<file path="src/rtl/output_vc_ctrl.sv">
// output_vc_ctrl
//   Output-port controller for one router direction. Holds one packet buffer per
//   virtual channel (even/odd), accepts writes from the even and odd arbitrators
//   and shares the single output link between the two VCs by router polarity.
//
//   polarity=0: even VC internal (writable), odd VC external (sendable).
//   polarity=1: odd VC internal, even VC external.
//
// Ports
//   clk           router clock, rising edge
//   reset         asynchronous active-low reset
//   polarity      router phase, toggles every cycle
//   even_wr_en    even arbitrator write enable
//   even_wr_data  even arbitrator write data
//   odd_wr_en     odd arbitrator write enable
//   odd_wr_data   odd arbitrator write data
//   even_empty    even buffer empty (to even arbitrator)
//   odd_empty     odd buffer empty (to odd arbitrator)
//   out_ready     downstream input buffer for the external VC is empty
//   out_send      link valid, one cycle per transmitted packet
//   out_data      link data, holds last value when idle
//   pkt_count     packets transmitted since reset, wraps
//   err_overflow  sticky: write hit a full buffer
//   err_phase     sticky: write targeted the external VC
module output_vc_ctrl #(
    parameter int unsigned DATA_WIDTH = 64,
    parameter int unsigned CNT_WIDTH  = 16
) (
    input  logic                  clk,
    input  logic                  reset,
    input  logic                  polarity,
    input  logic                  even_wr_en,
    input  logic [DATA_WIDTH-1:0] even_wr_data,
    input  logic                  odd_wr_en,
    input  logic [DATA_WIDTH-1:0] odd_wr_data,
    output logic                  even_empty,
    output logic                  odd_empty,
    input  logic                  out_ready,
    output logic                  out_send,
    output logic [DATA_WIDTH-1:0] out_data,
    output logic [CNT_WIDTH-1:0]  pkt_count,
    output logic                  err_overflow,
    output logic                  err_phase
);

    logic                  even_full_q, even_full_d;
    logic                  odd_full_q, odd_full_d;
    logic [DATA_WIDTH-1:0] buf_even_q, buf_even_d;
    logic [DATA_WIDTH-1:0] buf_odd_q, buf_odd_d;
    logic                  out_send_q, out_send_d;
    logic [DATA_WIDTH-1:0] out_data_q, out_data_d;
    logic [CNT_WIDTH-1:0]  pkt_count_q, pkt_count_d;
    logic                  err_overflow_q, err_overflow_d;
    logic                  err_phase_q, err_phase_d;

    logic even_wr_ok, odd_wr_ok;
    logic overflow_hit, phase_hit;
    logic ext_full, send;
    logic [DATA_WIDTH-1:0] ext_data;

    always_comb begin
        // Writes are only legal to the internal VC of this phase.
        even_wr_ok   = even_wr_en & ~polarity & ~even_full_q;
        odd_wr_ok    = odd_wr_en  &  polarity & ~odd_full_q;
        overflow_hit = (even_wr_en & ~polarity & even_full_q) |
                       (odd_wr_en  &  polarity & odd_full_q);
        phase_hit    = (even_wr_en & polarity) | (odd_wr_en & ~polarity);

        ext_full = polarity ? even_full_q : odd_full_q;
        ext_data = polarity ? buf_even_q  : buf_odd_q;
        send     = ext_full & out_ready;
    end

    always_comb begin
        even_full_d    = even_full_q;
        odd_full_d     = odd_full_q;
        buf_even_d     = buf_even_q;
        buf_odd_d      = buf_odd_q;
        out_send_d     = send;
        out_data_d     = out_data_q;
        pkt_count_d    = pkt_count_q;
        err_overflow_d = err_overflow_q | overflow_hit;
        err_phase_d    = err_phase_q | phase_hit;

        if (even_wr_ok) begin
            buf_even_d  = even_wr_data;
            even_full_d = 1'b1;
        end
        if (odd_wr_ok) begin
            buf_odd_d  = odd_wr_data;
            odd_full_d = 1'b1;
        end

        // Write and send always touch different VCs, so no priority is needed.
        if (send) begin
            out_data_d  = ext_data;
            pkt_count_d = pkt_count_q + {{(CNT_WIDTH-1){1'b0}}, 1'b1};
            if (polarity) begin
                even_full_d = 1'b0;
            end else begin
                odd_full_d = 1'b0;
            end
        end
    end

    always_ff @(posedge clk or negedge reset) begin
        if (!reset) begin
            even_full_q    <= 1'b0;
            odd_full_q     <= 1'b0;
            buf_even_q     <= '0;
            buf_odd_q      <= '0;
            out_send_q     <= 1'b0;
            out_data_q     <= '0;
            pkt_count_q    <= '0;
            err_overflow_q <= 1'b0;
            err_phase_q    <= 1'b0;
        end else begin
            even_full_q    <= even_full_d;
            odd_full_q     <= odd_full_d;
            buf_even_q     <= buf_even_d;
            buf_odd_q      <= buf_odd_d;
            out_send_q     <= out_send_d;
            out_data_q     <= out_data_d;
            pkt_count_q    <= pkt_count_d;
            err_overflow_q <= err_overflow_d;
            err_phase_q    <= err_phase_d;
        end
    end

    assign even_empty   = ~even_full_q;
    assign odd_empty    = ~odd_full_q;
    assign out_send     = out_send_q;
    assign out_data     = out_data_q;
    assign pkt_count    = pkt_count_q;
    assign err_overflow = err_overflow_q;
    assign err_phase    = err_phase_q;

endmodule

</file>
<file path="config.mk">
export PLATFORM = ihp-sg13g2
export DESIGN_NAME = output_vc_ctrl
export DESIGN_NICKNAME = d
export VERILOG_FILES = /design/src/rtl/output_vc_ctrl.sv
export SDC_FILE = /design/constraint.sdc
export NUM_CORES = 1
export LEC_CHECK = 0
export BUFFER_PORTS_ARGS = -buffer_cell sg13g2_buf_2
export CAP_MARGIN = 20
export CORE_MARGIN = 20
export CORE_UTILIZATION = 54
export DETAILED_ROUTE_END_ITERATION = 8
export PLACE_DENSITY = 0.91
export SLEW_MARGIN = 15
export SYNTH_ARGS = -nofsm -noshare
export SYNTH_HDL_FRONTEND = slang
export SYNTH_SLANG_ARGS = --single-unit
</file>
<file path="constraint.sdc">
create_clock -name clk -period 1.7 [get_ports clk]
set_clock_uncertainty 0.1 [all_clocks]
set_input_delay 0.255 -clock clk [delete_from_list [all_inputs] [get_ports clk]]
set_output_delay 0.255 -clock clk [all_outputs]
set_load 0.01 [all_outputs]
</file>
# Yosys cells after proc, flatten, opt, wreduce, memory -nomap -nowiden
# Index checks and enable logic that the tools add are counted.
[word_totals]
ff_bits = 213
out_inout_bits = 85
inputBits = 134
wordCells = 34
[op_classes]
bitwise = 16
n_mux = 8
n_addsub = 1
[op_table]
columns = ["operator", "count"]
rows = [
  ["$mux W64", 1],
  ["$add A16 B1 Y16 const B", 1],
  ["$and A1 B1 Y1", 9],
  ["$mux W1", 7],
  ["$or A1 B1 Y1", 4],
  ["$not A1 Y1", 3],
]

# Longest topological paths before layout
# Gate-level depths: netlist of run 1.
[depth]
ltp_word = 6
mapped_depth = 7
depth_no_buf = 5

# Least setup slack after synthesis of run 1
# OpenSTA, ideal clock, no wires.
[synth_path]
path_kind = "input to register"
from = "input polarity"
to = "register pkt_count_q[11], in the netlist pkt_count[11]"
t_required_ns = 1.477
setup_ns = 0.123
slack_ns = 0.552
n_path_buf = 2
arrival_time_ns = 0.925
cell_stages = 6
cell_sequence = "buf_8 -> mux2_2 -> and3_2 -> buf_8 -> nand4_1 -> xnor2_1"
[synth_via]
elab_chain_cells = 2
[synth_lines]
columns = ["item", "line", "text"]
rows = [
  ["start, declared", "31", "input logic polarity,"],
  ["$mux W1", "69", "ext_full = polarity ? even_full_q : odd_full_q;"],
  ["$and A1 B1 Y1", "71", "send = ext_full & out_ready;"],
  ["end signal, assigned", "124", "pkt_count_q <= pkt_count_d;"],
  ["end, declared", "52", "logic [CNT_WIDTH-1:0] pkt_count_q, pkt_count_d;"],
]
# No other way between the ends.
# A chain may end at the register's enable or synchronous reset.

# Final worst setup path of run 1
[layout_path]
from = "register pkt_count_q[1], in the netlist pkt_count[1]"
to = "register pkt_count_q[7], in the netlist pkt_count[7]"
[layout_via]
elab_chain_cells = 1
[layout_lines]
columns = ["item", "line", "text"]
rows = [
  ["$add A16 B1 Y16", "97", "pkt_count_d = pkt_count_q + {{(CNT_WIDTH-1){1'b0}}, 1'b1};"],
]
# No other way between the ends.

==> results of run 1 <==
metrics by stage:
step | util [%] | hold slack [ns]
2_1_floorplan | - | 0.1808
3_3_place_gp | 64.48 | 0.1701
3_5_place_dp | 64.53 | 0.1755
4_1_cts | 69.45 | 0.02717
5_1_grt | 69.45 | 0.02058
6_report | 69.45 | 0.04704
how the worst max path moves through the flow:
stage,end,slack (ns),from
after global placement,out_data[36]$_DFFE_PN0P_,0.33,polarity
final,pkt_count[7]$_DFFE_PN0P_,0.38,pkt_count[1]$_DFFE_PN0P_
after detailed placement,out_data[40]$_DFFE_PN0P_,0.23,polarity
after CTS,pkt_count[7]$_DFFE_PN0P_,0.40,pkt_count[0]$_DFFE_PN0P_
after global routing,pkt_count[7]$_DFFE_PN0P_,0.31,pkt_count[1]$_DFFE_PN0P_
after floorplan,pkt_count[11]$_DFFE_PN0P_,0.55,polarity
kinds of logic (layout without fill, tap and decap cells):
| family | Yosys count | count (layout) | share of synthesized area [%] |
|---|---|---|---|
| flops | 213 | 213 | 64.74 |
| buf+inv | 49 | 376 | 3.546 |
| compound gates | 132 | 132 | 7.430 |
| mux | 130 | 130 | 14.65 |
| simple gates | 155 | 155 | 8.195 |
| xor+xnor | 16 | 16 | 1.441 |
routing by layer:
| layer | track usage (%) | share of wire, % | vias to the layer above |
|---|---|---|---|
| Metal4 | 0.5410 | 3.0 | 2 |
| Metal3 | 15.20 | 44 | 109 |
| Metal1 | - | - | 3230 |
| Metal5 | 0 | 0.0060 | - |
| Metal2 | 24.19 | 53 | 2797 |
synthesized netlist by cell type, drive strengths merged:
cell type	n	area [sq um]
and2	66	598.8
and4	3	45.36
mux2	130	2361
nand3b	1	12.70
nand4	3	32.66
nand3	8	72.58
a21oi	66	598.8
inv	4	21.77
o21ai	66	598.8
and3	3	38.10
nand2	70	511.7
or2	1	9.072
dfrbpq	213	10430
xor2	1	14.52
buf	45	549.8
xnor2	15	217.7
sequential cells by signal (all words and copies together), names as in the netlist:
signal,cells
buf_even_q,64
buf_odd_q,64
out_data,64
pkt_count,16
err_overflow,1
err_phase,1
even_full_q,1
odd_full_q,1
out_send,1
worst max-delay path, delay by kind of cell (launching register included):
family,cells,cell delay (ns)
XOR/XNOR,1,0.12
buffers and inverters,1,0.17
flip-flops,1,0.22
AND/OR/NAND/NOR,3,0.59
power breakdown:
group | switching, uW | total [uW] | internal (uW)
Sequential | 450 | 8790 | 8340
Clock | 1360 | 4000 | 2640
Combinational | 850 | 1830 | 980
cells in the final DEF (no fill, tap or decap):
cell,Yosys,routed
buf_2,25,235
dfrbpq_1,213,213
mux2_1,129,129
buf_1,8,99
nand2_1,69,69
a21oi_1,66,66
o21ai_1,66,66
and2_1,66,66
buf_16,0,28
xnor2_1,15,15
nand3_1,8,8
buf_8,10,8
inv_1,4,4
nand4_1,3,3
and3_1,2,2
and4_1,2,2
buf_4,2,2
mux2_2,1,1
nand2_2,1,1
nand3b_1,1,1
or2_1,1,1
and3_2,1,1
and4_2,1,1
xor2_1,1,1
layout make-up:
| type | instances | area [sq um] | area share (%) |
|---|---|---|---|
| flip-flops and latches | 213 | 10430 | 52.42 |
| inverters | 4 | 21.77 | 0.1094 |
| multi-input cells | 433 | 5111 | 25.68 |
| repair buffers | 338 | 2927 | 14.70 |
| clock buffers | 34 | 1412 | 7.091 |
==> metrics.cfg, run 1 <==
[cells_and_area]
instances_no_fill=1022
fillers=1182
drive_above_1_share_pct=27.10
layout.nets=1156
design_area_sq_um=19910
syn2layout_area_growth_pct=23.51
diodes=0

[clocking]
postCtsSetupRepairBufs=0
clk_pin_slew_worst_paths_ns=0.03
cts.path.max_buffers=3
clkLatencyLatePin_ns=0.30
clock-root-buffer=buf_8
cts_resized=0
cts_tree=built
htree_levels=2
cts.hold.buffers_added=0
cts_made_buffers=32
clkSinkCount=213

[global_routing]
grt_start_max_net_pins=9
grt-ovfl-total=0
grt_pass1_wl_um=49970
antenna_found_initial=0
grt_pass1_vias=6674
grt_usage_pct=9.716

[floorplan]
core_area_sq_um=28660
fp.dieH_um=212.8
die-area_sq_um=45270
start_util_pct=56.24
rows=44
die_x_um=212.8
ioPinCount=219
tap_cells=0

[place]
dp_slack_ns=0.2280
dp_hpwl_um=26470
dpl_cell_area_sq_um=18490
dpl.cell_count=988
gp_congestion=0.5738
io_buffers=218

[drt]
via_per_inst=6.006
ant_nets=0
drt-metal2-wl_um=17630
wl_metal3_um=14740
drt_pass1_iterations=4
route.vias.total=6138
wl_per_cell_um=32.67
drt_wl_total_um=33390
metal4WireLength_um=1016
drc_errors=0
drt-initial-drc-count=224

[critical_path]
r2r-end=pkt_count[7]$_DFFE_PN0P_
rr_worst_depth=5
r2r-start=pkt_count[1]$_DFFE_PN0P_
worstSetupStartpointType=flip-flop
rrSetupSlack_ns=0.38
end_kind=flip-flop
crit_type=reg2reg
crit_slowest_cell=dfrbpq_1
required_ns=1.78
cp_cell_sequence=and4_1 > and3_2 > buf_1 > nand4_1 > xnor2_1
max_stage_delay_ns=0.22
crit_arrival_ns=1.40
path_max_fanout=7

[sta]
setup_viol=0
fmax_mhz=759.9
period_share_pct=77.41
layout_setup_ws_ns=0.3840
slew_headroom_pct=90.73
period_minus_slack_ns=1.316
worst_slew_pin_slew_ns=0.2325
slew_viol_final=0
rsz0062_at_grt=false
drv_fanout=0
hold_violations=0
setup_tns_ns=0

[logic_synthesis]
ys_types=23
avgSynthCellArea_sq_um=23.19
synth_warnings=1
syn_area_sq_um=16120
ys_ff_latch=213
synth_cells=695
syn_nets=829
seq_area_frac_synth_pct=64.74

[pwr]
p_total_uw=14620
peakVddDrop_mv=8.414
p_leak_uw=0.7210
p_per_area_nw_per_um2=734.3

[min_path]
worstHoldPathCells=2
hold_path.class=in2reg
hold_start=even_wr_data[3]
hold-path-endpoint=buf_even_q[3]$_DFFE_PN0P_

[outcome]
outcome=finished clean

[run]
cap_violations=0

No activity file was read; power rests on OpenSTA's default activity.
==> run 2, diff against run 1 <==
ABC_AREA = 1   (was not set)
CORE_UTILIZATION = 49   (was 54)
PLACE_DENSITY = 0.87   (was 0.91)
clock period = 1.1 ns   (was 1.7 ns; I/O delays follow)
==> metrics.cfg, run 2 <==
[sta]
fmax_mhz=819.8  ; was 759.9 MHz
slew_viol_final=0  ; unchanged
drv_fanout=0  ; unchanged
period_share_pct=110.9  ; was 77.41%
hold_violations=0  ; unchanged
period_minus_slack_ns=1.220  ; was 1.316 ns
setup_viol=18  ; was 0
layout_setup_ws_ns=-0.1198  ; was 0.3840 ns
slew_headroom_pct=91.31  ; was 90.73%
worst_slew_pin_slew_ns=0.2179  ; was 0.2325 ns
rsz0062_at_grt=true  ; was false

[floorplan]
start_util_pct=50.34  ; was 56.24%
ioPinCount=219  ; unchanged
core_area_sq_um=32320  ; was 28660 sq um
fp.dieH_um=222.2  ; was 212.8 um
tap_cells=0  ; unchanged
rows=47  ; was 44
die-area_sq_um=49380  ; was 45270 sq um
die_x_um=222.2  ; was 212.8 um

[global_routing]
antenna_found_initial=0  ; unchanged
grt_pass1_vias=7809  ; was 6674
grt-ovfl-total=0  ; unchanged
grt_usage_pct=11.20  ; was 9.716%
grt_start_max_net_pins=9  ; unchanged
grt_pass1_wl_um=62220  ; was 49970 um

[drt]
route.vias.total=7690  ; was 6138
wl_metal3_um=15210  ; was 14740 um
via_per_inst=6.017  ; was 6.006
wl_per_cell_um=33.37  ; was 32.67 um
ant_nets=0  ; unchanged
drt_wl_total_um=42650  ; was 33390 um
metal4WireLength_um=2292  ; was 1016 um
drt_pass1_iterations=5  ; was 4
drt-metal2-wl_um=25140  ; was 17630 um
drc_errors=0  ; unchanged
drt-initial-drc-count=489  ; was 224

[logic_synthesis]
seq_area_frac_synth_pct=64.14  ; was 64.74%
syn_area_sq_um=16270  ; was 16120 sq um
synth_common_cells=dfrbpq_1, mux2_1, inv_1  ; was dfrbpq_1, mux2_1, nand2_1
post-synth-top-count-cell=dfrbpq_1  ; unchanged
ys_ff_latch=213  ; unchanged
avgSynthCellArea_sq_um=20.86  ; was 23.19 sq um
synth_warnings=1  ; unchanged
synth_ff_type=dfrbpq_1  ; unchanged
synthTopCellsByArea=dfrbpq_1, mux2_1, a21oi_1  ; unchanged
synth_top_cell_area_share_pct=64.14  ; was 64.74%
synth_top_cell_by_area=dfrbpq_1  ; unchanged
ys_types=21  ; was 23
synth_cells=780  ; was 695
syn_nets=914  ; was 829

[cells_and_area]
layout_commonest_cell=buf_2  ; unchanged
drive_above_1_share_pct=30.91  ; was 27.10%
syn2layout_area_growth_pct=48.83  ; was 23.51%
layout.nets=1412  ; was 1156
fin_util_pct=74.92  ; was 69.45%
layout_common_cells=buf_2, dfrbpq_1, dlygate4sd3_1, mux2_1, inv_1  ; was buf_2, dfrbpq_1, mux2_1, buf_1, nand2_1
design_area_sq_um=24220  ; was 19910 sq um
diodes=0  ; unchanged

[place]
dpl_cell_area_sq_um=19960  ; was 18490 sq um
gp_congestion=0.5511  ; was 0.5738
dp_hpwl_um=27160  ; was 26470 um
io_buffers=218  ; unchanged

[critical_path]
crit_arrival_ns=1.29  ; was 1.40 ns
end_kind=flip-flop  ; unchanged
cp_top_family=simple AND/OR/NAND/NOR gates  ; unchanged
path_max_fanout=3  ; was 7
rrSetupSlack_ns=-0.12  ; was 0.38 ns
max_stage_delay_ns=0.19  ; was 0.22 ns
cp_cell_sequence=nand2_2 > nor2_2 > nand4_1 > nor3_2 > nand3_1 > nor3_2 > buf_1 > nand2_2 > xnor2_1  ; was and4_1 > and3_2 > buf_1 > nand4_1 > xnor2_1
r2r-end=pkt_count[13]$_DFFE_PN0P_  ; was pkt_count[7]$_DFFE_PN0P_
crit_type=reg2reg  ; unchanged
rr_worst_depth=9  ; was 5
path_buf_inv=1  ; unchanged
crit_slowest_cell=dfrbpq_2  ; was dfrbpq_1
worstSetupStartpointType=flip-flop  ; unchanged
required_ns=1.17  ; was 1.78 ns
r2r-start=pkt_count[1]$_DFFE_PN0P_  ; unchanged

[clocking]
clock-root-buffer=buf_8  ; unchanged
clk_pin_slew_worst_paths_ns=0.03  ; about the same
cts_made_buffers=32  ; unchanged
clkLatencyLatePin_ns=0.29  ; was 0.30 ns
htree_levels=2  ; unchanged
cts_tree=built  ; unchanged
cts.path.max_buffers=3  ; unchanged
clkSinkCount=213  ; unchanged

[pwr]
p_leak_uw=0.7919  ; was 0.7210 uW
peakVddDrop_mv=11.29  ; was 8.414 mV
p_per_area_nw_per_um2=989.7  ; was 734.3 nW/um^2

[run]
cap_violations=0  ; unchanged

[min_path]
hold-path-endpoint=err_phase$_DFF_PN0_  ; was buf_even_q[3]$_DFFE_PN0P_
hold_path.class=in2reg  ; unchanged
hold_start=even_wr_en  ; was even_wr_data[3]
worstHoldPathCells=3  ; was 2

[outcome]
failed_checks=negative setup slack
outcome=complete, but fails checks  ; was finished clean

run 2: changes by cell type after synthesis, moves of 5 or more:
cell / change
inv_1: +73
buf_8: -9
xnor2_1: -5
a21oi_1: +5
buf_2: -13
buf_1: +25
and2_1: -65
nor2_1: +66
nand2_1: +6
run 2: final cells by class:
cell class                      instances  area, sq um
Sequential cell                       213        10450
Clock buffer                           34         1412
Timing Repair Buffer                  510         6831
Fill cell                            1142         8105
Multi-Input combinational cell        443         5089
Inverter                               78        437.3
run 2: timing repair:
action / in CTS / in global routing
pin swaps: 8 / 5
hold buffers: 131 / 0
setup buffers: 1 / 9
endpoints found under the setup margin: 51 / 160
endpoints found under the hold margin: 133 / 0
resized for setup: 17 / 71
run 2: kinds of logic after synthesis:
kind of cell / synth area share [%]
and+or+nand+nor: 7.951
buffers and inverters: 4.929
DFF: 64.14
AOI/OAI and AO/OA: 7.639
xor gates and xnor gates: 1.071
muxes: 14.27
run 2: through the flow:
stage	hold WS [ns]	total power [uW]	setup WS, ns	setup TNS, ns	instances
final	0.04017	23960	-0.1198	-0.4549	1278
after global routing	0.02798	24720	-0.1987	-3.254	1278
after CTS	0.02131	23560	-0.1215	-0.3610	1270
after detailed placement	0.1701	17000	-0.3560	-13.87	1104
after global placement	0.1730	16820	-0.08755	-2.267	1102
after floorplan	0.1411	15010	-0.08648	-0.2607	780
run 2: worst max-delay path by stage:
stage / slack, ns / from / endpoint / depth (start not counted)
after global placement: -0.09 / pkt_count[2]$_DFFE_PN0P_ / pkt_count[14]$_DFFE_PN0P_ / 9
final: -0.12 / pkt_count[1]$_DFFE_PN0P_ / pkt_count[13]$_DFFE_PN0P_ / 9
after floorplan: -0.09 / pkt_count[2]$_DFFE_PN0P_ / pkt_count[15]$_DFFE_PN0P_ / 8
after detailed placement: -0.36 / polarity / pkt_count[15]$_DFFE_PN0P_ / 10
after global routing: -0.20 / pkt_count[2]$_DFFE_PN0P_ / pkt_count[13]$_DFFE_PN0P_ / 9
after CTS: -0.12 / pkt_count[2]$_DFFE_PN0P_ / pkt_count[15]$_DFFE_PN0P_ / 8
run 2: report_power, final:
part	internal [uW]	switching, uW
clock	4080	2230
combinational	2310	1830
sequential	12800	705
total	19200	4760
run 2: worst min-delay path: cells and delay by family:
kind | cells | cell delay [ns]
AO/OA/AOI/OAI | 2 | 0.14
buffers and inverters | 1 | 0.06
run 2: routing by layer:
layer	vias up	part of all wire, %	global-route usage (%)
Metal5	-	0	0
Metal4	0	5.4	0.9075
Metal3	256	36	14.31
Metal2	3683	59	31.63
Metal1	3751	-	-
==> run 3, diff against run 2 <==
RECOVER_POWER = 100   (was not set)
==> metrics.cfg, run 3 (synthesis gave the netlist of run 2 again) <==
[outcome]
failed_checks=negative setup slack  ; unchanged
outcome=complete, but fails checks  ; unchanged

[place]
dp_hpwl_um=27160  ; unchanged
io_buffers=218  ; unchanged
dpl.cell_count=1104  ; unchanged
gp_congestion=0.5511  ; unchanged

[clocking]
cts_tree=built  ; unchanged
cts_made_buffers=32  ; unchanged
cts.path.max_buffers=3  ; unchanged
clk_pin_slew_worst_paths_ns=0.03  ; about the same
clkLatencyLatePin_ns=0.30  ; was 0.29 ns
clkSinkCount=213  ; unchanged
clock-root-buffer=buf_8  ; unchanged
htree_levels=2  ; unchanged

[drt]
metal4WireLength_um=2300  ; was 2292 um
drc_errors=0  ; unchanged
drt-initial-drc-count=505  ; was 489
via_per_inst=6.049  ; was 6.017
drt_pass1_iterations=5  ; unchanged
drt-metal2-wl_um=25040  ; was 25140 um
wl_metal3_um=15180  ; was 15210 um
route.vias.total=7731  ; was 7690
wl_per_cell_um=33.28  ; was 33.37 um
ant_nets=0  ; unchanged
drt_wl_total_um=42530  ; was 42650 um

[pwr]
switching_share_pct=19.98  ; was 19.87%
pwr-share-clk_pct=26.6  ; was 26.3%
p_leak_uw=0.7907  ; was 0.7919 uW
sequentialPowerShare_pct=56.9  ; was 56.4%
power.internal_uw=18990  ; was 19200 uW
peakVddDrop_mv=13.15  ; was 11.29 mV
p_switching_uw=4740  ; was 4762 uW
p_per_area_nw_per_um2=990.6  ; was 989.7 nW/um^2
pwr-share-comb_pct=16.5  ; was 17.3%

[global_routing]
grt_usage_pct=11.20  ; unchanged
grt-ovfl-total=0  ; unchanged
grt_start_max_net_pins=9  ; unchanged
antenna_found_initial=0  ; unchanged
grt_pass1_vias=7809  ; unchanged
grt_pass1_wl_um=62220  ; unchanged

[cells_and_area]
seq_area_sq_um=10450  ; unchanged
diodes=0  ; unchanged
layout.nets=1412  ; unchanged
multi_input_area_sq_um=5080  ; was 5089 sq um
syn2layout_area_growth_pct=47.22  ; was 48.83%
instances_no_fill=1278  ; unchanged
layout_commonest_cell=dfrbpq_1  ; was buf_2
drive_above_1_share_pct=23.32  ; was 30.91%
fillers=1220  ; was 1142
layout_common_cells=dfrbpq_1, buf_2, buf_1, dlygate4sd3_1, mux2_1  ; was buf_2, dfrbpq_1, dlygate4sd3_1, mux2_1, inv_1

[critical_path]
crit_arrival_ns=1.30  ; was 1.29 ns
path_max_fanout=8  ; was 3
worstSetupEndpoint=buf_odd_q[28]$_DFFE_PN0P_  ; was pkt_count[13]$_DFFE_PN0P_
path_buf_inv=5  ; was 1
cp.depth=8  ; was 9
critical_path.most_common_cell=buf_1
cp_cell_sequence=dlygate4sd3_1 > buf_1 > nand3_1 > buf_1 > buf_8 > buf_4 > nor2_1 > a21oi_1  ; was nand2_2 > nor2_2 > nand4_1 > nor3_2 > nand3_1 > nor3_2 > buf_1 > nand2_2 > xnor2_1
crit_slowest_cell=dlygate4sd3_1  ; was dfrbpq_2
rrSetupSlack_ns=-0.12  ; about the same
r2r-end=pkt_count[13]$_DFFE_PN0P_  ; unchanged
worstSetupStartpointType=primary input  ; was flip-flop
crit_type=in2reg  ; was reg2reg
end_kind=flip-flop  ; unchanged
rr_worst_depth=9  ; unchanged
critPathLaunch=odd_wr_en  ; was pkt_count[1]$_DFFE_PN0P_
r2r-start=pkt_count[1]$_DFFE_PN0P_  ; unchanged
required_ns=1.17  ; about the same
max_stage_delay_ns=0.36  ; was 0.19 ns
cp_top_family=buffers and inverters  ; was simple AND/OR/NAND/NOR gates

[sta]
slew_viol_final=0  ; unchanged
rsz0062_at_grt=true  ; unchanged
period_share_pct=111.5  ; was 110.9%
layout_setup_ws_ns=-0.1264  ; was -0.1198 ns
setup_viol=307  ; was 18
drv_fanout=0  ; unchanged
worst_slew_pin_slew_ns=0.3036  ; was 0.2179 ns
fmax_mhz=815.4  ; was 819.8 MHz
slew_headroom_pct=87.89  ; was 91.31%
hold_violations=0  ; unchanged
period_minus_slack_ns=1.226  ; was 1.220 ns
holdWs_ns=0.05437  ; was 0.04017 ns
setup_tns_ns=-19.75  ; was -0.4549 ns

[floorplan]
ioPinCount=219  ; unchanged
tap_cells=0  ; unchanged
start_util_pct=50.34  ; unchanged
die_x_um=222.2  ; unchanged
core_area_sq_um=32320  ; unchanged
die-area_sq_um=49380  ; unchanged
rows=47  ; unchanged
fp.dieH_um=222.2  ; unchanged

[min_path]
hold_start=even_wr_en  ; unchanged
hold_path.class=in2reg  ; unchanged

[run]
cap_violations=0  ; unchanged

==> run 3: changes by cell type in the layout (fill, tap and decap cells not counted), moves of 2 or more <==
cell / change
nand2_1: +2
buf_2: -89
buf_1: +93
buf_8: -3
nand2_2: -2
==> run 3: worst min path at each step <==
| stage | end | cells past startpoint |
|---|---|---|
| 4_1_cts | err_phase$_DFF_PN0_ | 3 |
| 3_5_place_dp | pkt_count[15]$_DFFE_PN0P_ | 1 |
| 3_3_place_gp | pkt_count[15]$_DFFE_PN0P_ | 1 |
| 6_report | err_phase$_DFF_PN0_ | 3 |
| 2_1_floorplan | odd_full_q$_DFF_PN0_ | 1 |
| 5_1_grt | err_phase$_DFF_PN0_ | 3 |
==> run 3: routing by layer <==
metal / up-vias / GRT usage, % / share of wire (%)
Metal4: 2 / 0.9075 / 5.4
Metal3: 281 / 14.31 / 36
Metal1: 3757 / - / -
Metal2: 3691 / 31.63 / 59
Metal5: - / 0 / 0.016
==> run 3: timing repair <==
item | in CTS | in global routing
setup buffers | 1 | 9
pin swaps | 8 | 5
gates cloned | 0 | 0
hold buffers | 131 | 0
hold endpoints to repair | 133 | 0
setup endpoints to repair | 51 | 160
resized for setup | 17 | 71
==> run 3: through the flow <==
step | total power (uW) | setup WS, ns | area (sq um) | utilization (%)
floorplan | 15010 | -0.08648 | 16280 | -
global placement | 16820 | -0.08755 | 19950 | 61.71
detailed placement | 17000 | -0.3560 | 19960 | 61.76
CTS | 23560 | -0.1215 | 23600 | 73.02
global route | 24490 | -0.1987 | 23950 | 74.11
finish | 23730 | -0.1264 | 23950 | 74.11
==> run 3: tightest hold or removal path: cells and delay by family <==
kind / cells / cell delay [ns]
compound gates: 2 / 0.14
buf+inv: 1 / 0.07
==> run 3: final cells by class <==
cell class                      instances  area share, %
Sequential cell                       213          43.61
Timing Repair Buffer                  510          27.48
Inverter                               78          1.803
Clock buffer                           34          5.893
Multi-Input combinational cell        443          21.21
==> run 3: power by group through the flow <==
stage / clock, uW / sequential, uW / combinational, uW
final: 6300 / 13500 / 3910
after CTS: 6280 / 13500 / 3830
after floorplan: 0 / 13500 / 1460
after global placement: 0 / 13500 / 3360
after detailed placement: 0 / 13500 / 3470
after global routing: 6600 / 13600 / 4240
